`src/rtl/pipe_defs.sv`:
```
// Shared definitions for the hazard controller: forward-select encoding
// and the bit layout of one pipeline tracking slot {valid, regwrite, wa, isload}.
package pipe_defs;

  localparam int SEL_RF      = 0;
  localparam int SLOT_ISLOAD = 0;
  localparam int SLOT_WA_LSB = 1;

  // Slot width and upper field positions depend on the register-address width.
  function automatic int slot_width(input int regw);
    return regw + 3;
  endfunction

  function automatic int slot_regwrite_bit(input int regw);
    return regw + 1;
  endfunction

  function automatic int slot_valid_bit(input int regw);
    return regw + 2;
  endfunction

endpackage

```
`src/rtl/operand_hazard_match.sv`:
```
// Match/priority logic for one source operand against all tracked stages:
// the youngest matching producer wins, and a too-young load becomes a hazard.
module operand_hazard_match
  import pipe_defs::*;
#(
  parameter int NSTAGE   = 3,
  parameter int REGW     = 5,
  parameter int LOAD_RDY = 2,
  localparam int SLOTW   = slot_width(REGW),
  localparam int SELW    = $clog2(NSTAGE + 1)
) (
  input  logic                          use_op,
  input  logic [REGW-1:0]               op_reg,
  input  logic [NSTAGE-1:0][SLOTW-1:0]  slots,
  output logic                          hazard,
  output logic [SELW-1:0]               sel
);

  localparam int VALID_BIT    = slot_valid_bit(REGW);
  localparam int REGWRITE_BIT = slot_regwrite_bit(REGW);

  logic [NSTAGE-1:0] match;

  // Register 0 is hardwired, so it never matches a producer.
  always_comb begin
    match = '0;
    for (int k = 0; k < NSTAGE; k++) begin
      match[k] = use_op && (op_reg != '0) && slots[k][VALID_BIT] &&
                 slots[k][REGWRITE_BIT] &&
                 (slots[k][SLOT_WA_LSB +: REGW] == op_reg);
    end
  end

  // Scan oldest to youngest so the lowest-indexed match is the last one written.
  always_comb begin
    hazard = 1'b0;
    sel    = SELW'(SEL_RF);
    for (int k = NSTAGE - 1; k >= 0; k--) begin
      if (match[k]) begin
        if (slots[k][SLOT_ISLOAD] && (k + 1 < LOAD_RDY)) begin
          hazard = 1'b1;
          sel    = SELW'(SEL_RF);
        end else begin
          hazard = 1'b0;
          sel    = SELW'(k + 1);
        end
      end
    end
  end

endmodule

```
`src/rtl/pipe_hazard_ctrl.sv`:
```
// Pipeline hazard controller: tracks destination writes in the stages after ID,
// selects forwarding sources, raises load-use stalls and redirect flushes.
module pipe_hazard_ctrl
  import pipe_defs::*;
#(
  parameter int NSTAGE   = 3,
  parameter int REGW     = 5,
  parameter int LOAD_RDY = 2,
  parameter int CNTW     = 16
) (
  input  logic                          clk,
  input  logic                          reset,
  input  logic                          id_valid,
  input  logic [REGW-1:0]               id_rs,
  input  logic [REGW-1:0]               id_rt,
  input  logic                          id_use_rs,
  input  logic                          id_use_rt,
  input  logic                          id_regwrite,
  input  logic [REGW-1:0]               id_wa,
  input  logic                          id_isload,
  input  logic                          redirect,
  output logic                          stall,
  output logic                          flush,
  output logic [$clog2(NSTAGE+1)-1:0]   fwd_rs_sel,
  output logic [$clog2(NSTAGE+1)-1:0]   fwd_rt_sel,
  output logic [NSTAGE-1:0]             stage_valid,
  output logic [CNTW-1:0]               stall_cnt,
  output logic [CNTW-1:0]               flush_cnt
);

  localparam int SLOTW        = slot_width(REGW);
  localparam int VALID_BIT    = slot_valid_bit(REGW);
  localparam int REGWRITE_BIT = slot_regwrite_bit(REGW);

  if (NSTAGE < 2 || LOAD_RDY < 1 || LOAD_RDY > NSTAGE) begin : g_bad_params
    $error("pipe_hazard_ctrl: need NSTAGE >= 2 and 1 <= LOAD_RDY <= NSTAGE");
  end

  logic [NSTAGE-1:0][SLOTW-1:0] slot_q;
  logic [SLOTW-1:0]             id_slot;
  logic                         rs_hazard;
  logic                         rt_hazard;

  always_comb begin
    id_slot                          = '0;
    id_slot[VALID_BIT]               = id_valid;
    id_slot[REGWRITE_BIT]            = id_regwrite;
    id_slot[SLOT_WA_LSB +: REGW]     = id_wa;
    id_slot[SLOT_ISLOAD]             = id_isload;
  end

  operand_hazard_match #(
    .NSTAGE   (NSTAGE),
    .REGW     (REGW),
    .LOAD_RDY (LOAD_RDY)
  ) u_rs_match (
    .use_op (id_use_rs),
    .op_reg (id_rs),
    .slots  (slot_q),
    .hazard (rs_hazard),
    .sel    (fwd_rs_sel)
  );

  operand_hazard_match #(
    .NSTAGE   (NSTAGE),
    .REGW     (REGW),
    .LOAD_RDY (LOAD_RDY)
  ) u_rt_match (
    .use_op (id_use_rt),
    .op_reg (id_rt),
    .slots  (slot_q),
    .hazard (rt_hazard),
    .sel    (fwd_rt_sel)
  );

  // A redirect kills the ID instruction anyway, so it overrides any stall.
  assign flush = redirect;
  assign stall = ~reset & id_valid & (rs_hazard | rt_hazard) & ~redirect;

  always_ff @(posedge clk or posedge reset) begin
    if (reset) begin
      slot_q <= '0;
    end else begin
      slot_q[0] <= (stall || flush) ? '0 : id_slot;
      for (int k = 1; k < NSTAGE; k++) begin
        slot_q[k] <= slot_q[k-1];
      end
    end
  end

  always_comb begin
    stage_valid = '0;
    for (int k = 0; k < NSTAGE; k++) begin
      stage_valid[k] = slot_q[k][VALID_BIT];
    end
  end

  // Both counters stick at all-ones instead of wrapping.
  always_ff @(posedge clk or posedge reset) begin
    if (reset) begin
      stall_cnt <= '0;
      flush_cnt <= '0;
    end else begin
      if (stall && (stall_cnt != '1)) stall_cnt <= stall_cnt + 1'b1;
      if (flush && (flush_cnt != '1)) flush_cnt <= flush_cnt + 1'b1;
    end
  end

endmodule

```
`config.mk`:
```
export PLATFORM = ihp-sg13g2
export DESIGN_NAME = pipe_hazard_ctrl
export DESIGN_NICKNAME = d
export VERILOG_FILES = /design/src/rtl/pipe_defs.sv /design/src/rtl/operand_hazard_match.sv /design/src/rtl/pipe_hazard_ctrl.sv
export SDC_FILE = /design/constraint.sdc
export NUM_CORES = 1
export LEC_CHECK = 0
export BUFFER_PORTS_ARGS = -buffer_cell sg13g2_buf_2
export CAP_MARGIN = 40
export CORE_MARGIN = 24
export CORE_UTILIZATION = 30
export CTS_CLUSTER_DIAMETER = 80
export DETAILED_ROUTE_END_ITERATION = 16
export PLACE_DENSITY = 0.47
export RECOVER_POWER = 25
export SYNTH_ARGS = -nofsm -noshare
export SYNTH_HDL_FRONTEND = slang
export SYNTH_HIERARCHICAL = 1
export SYNTH_SLANG_ARGS = --single-unit
```
`constraint.sdc`:
```
create_clock -name clk -period 3.96 [get_ports clk]
set_input_delay 0.396 -clock clk [delete_from_list [all_inputs] [get_ports clk]]
set_output_delay 0.396 -clock clk [all_outputs]
set_load 0.1 [all_outputs]
```
==> results of run 1 <==
power groups by stage:
stage | clock (µW) | combinational, µW | sequential [µW]
after CTS | 217 | 245 | 824
after global routing | 236 | 258 | 830
final | 206 | 243 | 823
after global placement | 0 | 243 | 834
after detailed placement | 0 | 245 | 835
after floorplan | 0 | 63.6 | 950
registers in the layout, summed over array words and instances, names as in the netlist:
register,cells
flush_cnt,16
slot_q,19
stage_valid,3
stall_cnt,16
cells in the final DEF (no fill, tap or decap), types with 6 or more instances in the layout:
cell and count:
nor4_1 6, nand2b_1 8, xnor2_1 11, nand3_1 12, xor2_1 26, dfrbpq_1 54, buf_4 9, buf_2 62
nor3_1 6, nor2_1 14, nand4_1 17, mux2_1 10, nand2_1 14, buf_1 12, and2_1 16, a21oi_1 16
inv_1 10
stage by stage:
stage / setup WS (ns) / util (%) / cells / hold slack (ns)
after floorplan: 2.11 / - / 254 / 0.203
after global placement: 1.84 / 34.5 / 323 / 0.210
after detailed placement: 1.81 / 34.5 / 323 / 0.210
after CTS: 1.80 / 35.4 / 334 / 0.226
after global routing: 1.67 / 35.4 / 334 / 0.241
final: 1.82 / 35.4 / 334 / 0.225
layer usage:
metal,up-vias,wire length [µm]
Metal1,1101,-
Metal2,902,5380
Metal5,-,0
Metal3,13,4580
Metal4,0,69
final cells by class:
type                            instances  area [µm²]
Clock buffer                            9         131
Inverter                                9        50.8
Clock inverter                          2        10.9
Fill cell                            1052       10300
Timing Repair Buffer                   74         650
Sequential cell                        54        2650
Multi-Input combinational cell        186        2120
path summary, 6_finish.rpt:
| check | endpoint |
|---|---|
| worst min-delay path | slot_q[22] |
| worst min register to register | slot_q[22] |
| worst max-delay path | stall |
| min in group asynchronous | flush_cnt[7] |
| worst max register to register | stall_cnt[14] |
| max in group asynchronous | slot_q[3] |
==> reports/qor.txt, run 1 <==
outcome: finished clean
Layout Skew: 0.00758 ns
final setup vio count: 0
Worst EP required: 3.56 ns
Hold Buf Count CTS: 0
Pleak: 0.659 µW
critical path arrival: 1.75 ns
Hold Vio Cnt, Final: 0
All-Layer GR Usage: 4.54%
RSZ-0062 raised after global routing: false
ordered list of cells on the worst path: buf_2, xor2_1, nor4_2, nand4_1, nor3_1, nor2_1, or3_1, inv_2, buf_2
PD cells: 227 mW/mm²
Crit path top cell by count: buf_2
Flop pwr share: 64.7%
Max Freq: 467 MHz
CTS root buffer: buf_4
Chip Width: 175 µm
Pint: 930 µW
Crit Path Category: in2out
Post-CTS Resized: 0
VDD IR max: 1980 µV
CTS tree: built
Reg clk slew, reported paths: 0.05 ns
Vias/cell: 6.04
grt Metal3 use: 7.64%
Metal2 usage: 10.9%
Sw Pwr: 341 µW
Worst R2R Setup Slack: 2.12 ns
Fin Setup TNS: 0 ns
Initial Utilization: 30.7%
max-fanout violation count: 0
clock buffer depth: 2
# Post-CTS Setup Buffers: 0
endpoint class of the critical path: output port
MaxCap Viol Count: 0
Tightest Hold Check Type: reg2reg
number of global-route vias before repair: 2201
Tot Pwr: 1270 µW
Synth Area per Inst: 19.2 µm²
GR Util Metal4: 0%
Post-Route WL: 10.0 mm
Cells after Synth: 254
WP buf/inv: 3
Core ar.: 0.0159 mm²
fin crit share: 54.1%
Worst Path Max Fanout: 6
clock buffer count from CTS: 9
Crit path largest cell delay: 0.23 ns
Crit-path slowest cell: nand4_1
drt drc: 0
global route hottest layer: Metal2
Worst Tran Pin Value: 0.368 ns
Area Growth Syn to Fin: 15.2%
Slew Limit Fails: 0
initial antenna violation count: 0
R2R depth: 10
DR vias: 2016
Critical path origin: id_rs[3]
first-pass GRT wire length: 15.5 mm
Rows: 33
die height: 175 µm
Area after DPL: 0.00547 mm²
Mapped Area: 0.00487 mm²
layout cell share with drive strength beyond 1: 24.6%
clock share of power: 16.2%
CTS sink cnt: 54
first-pass iteration count of the detailed router: 4
Synthesized Nets: 277
Hold Startpoint: slot_q[14]
grt ovf: 0
fin crit period: 2.14 ns
Taps Inserted: 0
Crit. path cell count: 9
fin nets: 357
Comb power frac: 19.1%
die area: 0.0308 mm²
Worst setup SP type: primary input
post-route cell area: 0.00561 mm²
H-tree depth: 3
Ys Warns: 5
number of diodes: 0
largest net degree at the start of global routing: 9
Clk Latency, worst-skew pair: 0.23 ns
Slew HR: 85.3%
Port Buffers: 63
DRT antenna net count: 0
Wirelength per Cell: 30.0 µm
I/O pins: 64
GP Congestion: 0.509
Iter 0 DRT Violations: 71
FF-to-FF Start: slot_q[4]
Switching Share: 26.8%
dpl hpwl: 7.94 mm
worst hold path cell count: 0
Top delay family on crit path: simple AND/OR/NAND/NOR gates
No activity file was read; power rests on OpenSTA's default activity.
==> inputs of run 2 (changes only) <==
--- a/config.mk
+++ b/config.mk
@@ -5,13 +5,14 @@
 export SDC_FILE = /design/constraint.sdc
 export NUM_CORES = 1
 export LEC_CHECK = 0
+export ABC_AREA = 1
 export BUFFER_PORTS_ARGS = -buffer_cell sg13g2_buf_2
 export CAP_MARGIN = 40
 export CORE_MARGIN = 24
 export CORE_UTILIZATION = 30
 export CTS_CLUSTER_DIAMETER = 80
 export DETAILED_ROUTE_END_ITERATION = 16
-export PLACE_DENSITY = 0.47
+export PLACE_DENSITY = 0.48
 export RECOVER_POWER = 25
 export SYNTH_ARGS = -nofsm -noshare
 export SYNTH_HDL_FRONTEND = slang
==> constraint.sdc (replaced) <==
create_clock -name clk -period 1.9 [get_ports clk]
set_input_delay 0.19 -clock clk [delete_from_list [all_inputs] [get_ports clk]]
set_output_delay 0.19 -clock clk [all_outputs]
set_load 0.1 [all_outputs]
==> reports/qor.txt, run 2 <==
drt drc: 0
PD cells: 393 mW/mm²
Synthesized Nets: 377
WL Metal3: 4.53 mm
Hold Startpoint: id_wa[1]
post-route cell area: 0.00633 mm²
MaxCap Viol Count: 0
GP Congestion: 0.516
RSZ-0062 raised after global routing: false
Post-Layout Cell Count: 448
critical path arrival: 1.81 ns
number of global-route vias before repair: 2519
Slew HR: 90.1%
All-Layer GR Usage: 4.42%
largest net degree at the start of global routing: 9
fin crit period: 1.69 ns
Layout Skew: 0.0101 ns
Tightest Hold Check Type: in2reg
most common cell after layout, fill and taps aside: buf_2
Worst EP required: 2.02 ns
clock buffer depth: 2
first-pass GRT wire length: 16.7 mm
dpl hpwl: 8.65 mm
Area Growth Syn to Fin: 15.6%
FF-to-FF Start: stall_cnt[1]
fin crit share: 89.0%
layout cell share with drive strength beyond 1: 32.4%
Pleak: 0.741 µW
Synth Area per Inst: 15.5 µm²
first-pass iteration count of the detailed router: 4
Slew Limit Fails: 0
H-tree depth: 3
outcome: finished clean
CTS sink cnt: 54
CTS tree: built
VDD IR max: 7590 µV
max-fanout violation count: 0
Core ar.: 0.0178 mm²
die height: 183 µm
biggest registers after layout: slot_q x19, flush_cnt x16, stall_cnt x16
Mapped Area: 0.00548 mm²
Worst setup SP type: register
DR vias: 2322
Chip Width: 183 µm
I/O pins: 64
CTS root buffer: buf_4
wire length on Metal4: 41 µm
Hold Vio Cnt, Final: 0
Initial Utilization: 30.7%
Hold Buf Count CTS: 0
initial antenna violation count: 0
final setup vio count: 0
max reg flops: 19
worst hold path cell count: 2
Clk Latency, worst-skew pair: 0.24 ns
Tot Pwr: 2490 µW
wl on Metal2: 5.98 mm
Worst R2R Setup Slack: 0.21 ns
Vias/cell: 5.18
Max Freq: 592 MHz
Taps Inserted: 0
DRT antenna net count: 0
Worst Tran Pin Value: 0.248 ns
worst hold endpoint: slot_q[2]
dpl cells: 431
Post-Route WL: 10.5 mm
clock buffer count from CTS: 9
Reg with most FFs: slot_q
Ys Warns: 5
R2R depth: 11
Wirelength per Cell: 23.5 µm
die area: 0.0335 mm²
Area after DPL: 0.00615 mm²
fin nets: 467
Rows: 35
commonest non-fill, non-tap cells in the layout: buf_2 (64), nand2_1 (51), dfrbpq_1 (46)
grt ovf: 0
endpoint class of the critical path: register
Crit Reg-Reg Endpoint: stall_cnt[11]
Cells after Synth: 354
Iter 0 DRT Violations: 92
Port Buffers: 63
Worst Path Max Fanout: 8
Crit Path Category: reg2reg
Reg clk slew, reported paths: 0.05 ns
number of diodes: 0
## run 2: repair_timing
item	4_1_cts	5_1_grt
endpoints found under the setup margin	0	10
setup buffers	0	2
resized for setup	0	1
hold endpoints to repair	0	0
## run 2: area by class of cell
| type | instances | area (µm²) |
|---|---|---|
| fillers | 1194 | 11500 |
| flip-flops and latches | 54 | 2660 |
| multi-input cells | 250 | 2490 |
| repair buffers | 89 | 769 |
| inverters | 40 | 240 |
| clock buffers | 13 | 160 |
| clock inverters | 2 | 10.9 |
## run 2: worst max-delay path by stage
stage / depth (start not counted) / startpoint / to / slack (ns)
floorplan: 11 / flush_cnt[0] / flush_cnt[4] / -0.01
global placement: 11 / stall_cnt[0] / stall_cnt[7] / 0.22
detailed placement: 11 / stall_cnt[0] / stall_cnt[7] / 0.16
CTS: 11 / stall_cnt[1] / stall_cnt[7] / 0.14
global route: 10 / stage_valid[0] / stall / 0.005
finish: 11 / stall_cnt[1] / stall_cnt[11] / 0.21
## run 2: through the flow
step           hold WS (ns)  TNS (ns)  worst slack (ns)  util [%]
2_1_floorplan         0.199   -0.0877           -0.0120         -
3_3_place_gp          0.210         0             0.216      34.5
3_5_place_dp          0.210         0             0.159      34.5
4_1_cts              0.0817         0             0.137      35.4
5_1_grt              0.0651         0           0.00546      35.5
6_report             0.0979         0             0.209      35.5
## run 2: power by group
group | total, µW | switching (µW) | internal [µW]
Sequential | 1650 | 45.5 | 1600
Clock | 452 | 250 | 202
Combinational | 386 | 273 | 114
## run 2: worst max-delay path, cell delays in order (launching register included)
cell,delay [ns]
dfrbpq_2,0.21
nand2_1,0.11
nor3_2,0.15
nand4_1,0.20
nor3_1,0.15
nand3_1,0.13
nor3_2,0.12
nand2b_1,0.08
nand2_1,0.14
buf_1,0.17
nand2_1,0.08
o21ai_1,0.04
## run 2: metal layers
metal | GRT usage [%] | share of wire, %
Metal5 | 0 | 0
Metal4 | 0 | 0.39
Metal3 | 6.94 | 43
Metal2 | 11.2 | 57
==> inputs of run 3 (changes only) <==
--- a/config.mk
+++ b/config.mk
@@ -9,11 +9,12 @@
 export BUFFER_PORTS_ARGS = -buffer_cell sg13g2_buf_2
 export CAP_MARGIN = 40
 export CORE_MARGIN = 24
-export CORE_UTILIZATION = 30
+export CORE_UTILIZATION = 40
 export CTS_CLUSTER_DIAMETER = 80
 export DETAILED_ROUTE_END_ITERATION = 16
-export PLACE_DENSITY = 0.48
+export PLACE_DENSITY = 0.62
 export RECOVER_POWER = 25
+export SLEW_MARGIN = 30
 export SYNTH_ARGS = -nofsm -noshare
 export SYNTH_HDL_FRONTEND = slang
 export SYNTH_HIERARCHICAL = 1
==> reports/qor.txt, run 3 (same netlist as run 2, synthesis figures left out) <==
outcome: finished clean
max-fanout violation count: 0
Rows: 30
Max Used Layer: Metal5
Max Freq: 588 MHz
Hold Buf Count CTS: 0
Initial Utilization: 41.4%
Hold Vio Cnt, Final: 0
Post-Route WL: 9.92 mm
PD cells: 391 mW/mm²
DR vias: 2347
Iter 0 DRT Violations: 125
Crit Path Category: reg2reg
Worst Tran Pin Value: 0.244 ns
dpl cells: 431
Vias/cell: 5.22
post-route cell area: 0.00635 mm²
hold slack: 0.110 ns
Chip Width: 165 µm
Reg with most FFs: slot_q
Crit-path slowest cell: nand4_1
Area after DPL: 0.00614 mm²
All-Layer GR Usage: 5.11%
WL Metal3: 4.25 mm
die area: 0.0272 mm²
Tightest Hold Check Type: in2reg
Fin Setup TNS: 0 ns
Worst Path Max Fanout: 8
die height: 165 µm
Crit path largest cell delay: 0.23 ns
Slew Limit Fails: 0
Taps Inserted: 0
fin crit period: 1.70 ns
Layout Skew: 0.00806 ns
FF-to-FF Start: stall_cnt[0]
Port Buffers: 63
CTS sink cnt: 54
Reg clk slew, reported paths: 0.05 ns
grt ovf: 0
Core ar.: 0.0132 mm²
GP Congestion: 0.501
Worst setup SP type: register
max reg flops: 19
Top delay family on crit path: simple AND/OR/NAND/NOR gates
register area: 0.00266 mm²
VDD IR max: 4360 µV
Pleak: 0.455 µW
Slew HR: 90.3%
biggest registers after layout: slot_q x19, flush_cnt x16, stall_cnt x16
fin crit share: 89.5%
wl on Metal2: 5.51 mm
DRT antenna net count: 0
ordered list of cells on the worst path: nand2_1, nor3_2, nand4_1, nor3_2, nand3_1, nor3_2, nand2b_1, nand2_1, buf_2, nand2_1, o21ai_1
most common cell after layout, fill and taps aside: buf_2
RSZ-0062 raised after global routing: false
largest net degree at the start of global routing: 9
dpl hpwl: 8.16 mm
Wirelength per Cell: 22.0 µm
fin nets: 469
Area Growth Syn to Fin: 15.8%
FILL cells: 812
first-pass GRT wire length: 15.4 mm
initial antenna violation count: 0
drt drc: 0
I/O pins: 64
endpoint class of the critical path: register
first-pass iteration count of the detailed router: 4
wire length on Metal4: 135 µm
Worst R2R Setup Slack: 0.20 ns
clock buffer count from CTS: 9
CTS root buffer: buf_4
Worst EP required: 2.01 ns
number of diodes: 0
MaxCap Viol Count: 0
WP buf/inv: 1
CTS tree: built
Post-Layout Cell Count: 450
layout cell share with drive strength beyond 1: 32.0%
commonest non-fill, non-tap cells in the layout: buf_2 (63), nand2_1 (51), dfrbpq_1 (46)
critical path arrival: 1.81 ns
H-tree depth: 3
Hold Startpoint: id_isload
Critical path origin: stall_cnt[0]
final setup vio count: 0
clock buffer depth: 2
area occupied by multi-input gates: 0.00250 mm²
number of global-route vias before repair: 2459
Clk Latency, worst-skew pair: 0.23 ns
[run 3: changes by cell type in the layout (fill, tap and decap cells not counted)]
cell,change
buf_2,-1
nor3_1,-1
buf_4,-1
buf_1,+4
nor3_2,+1
[run 3: where the power goes]
part | switching [µW] | internal, µW | total, µW
Combinational | 275 | 113 | 389
Clock | 244 | 202 | 446
Sequential | 43.9 | 1610 | 1650
[run 3: layout make-up]
cell class                      count  area share, %
Multi-Input combinational cell    250           39.4
Clock inverter                      2          0.172
Inverter                           40           3.77
Sequential cell                    54           41.9
Clock buffer                       13           2.52
Timing Repair Buffer               91           12.2
[run 3: timing repair]
item / 4_1_cts / 5_1_grt
setup endpoints to repair: 0 / 13
gates resized for setup: 0 / 2
setup buffers: 0 / 4
[run 3: worst paths after layout]
path	endpoint	cells past startpoint
setup / recovery	stall_cnt[11]	11
hold / removal	slot_q[0]	2
setup reg to reg	stall_cnt[11]	11
hold reg to reg	slot_q[14]	0
max in group asynchronous	slot_q[5]	4
min in group asynchronous	flush_cnt[13]	2
[run 3: per-stage QoR]
step                setup WS, ns  power, µW  util, %
global route              0.0249       2580     48.0
detailed placement        0.0831       2060     46.4
CTS                       0.0590       2510     47.7
finish                     0.200       2480     48.0
floorplan                -0.0120       1970        -
global placement           0.176       2060     46.4
[run 3: per-layer routing]
layer | vias up | GRT usage, %
Metal2 | 986 | 13.1
Metal3 | 26 | 7.94
Metal5 | - | 0
Metal1 | 1333 | -
Metal4 | 2 | 0
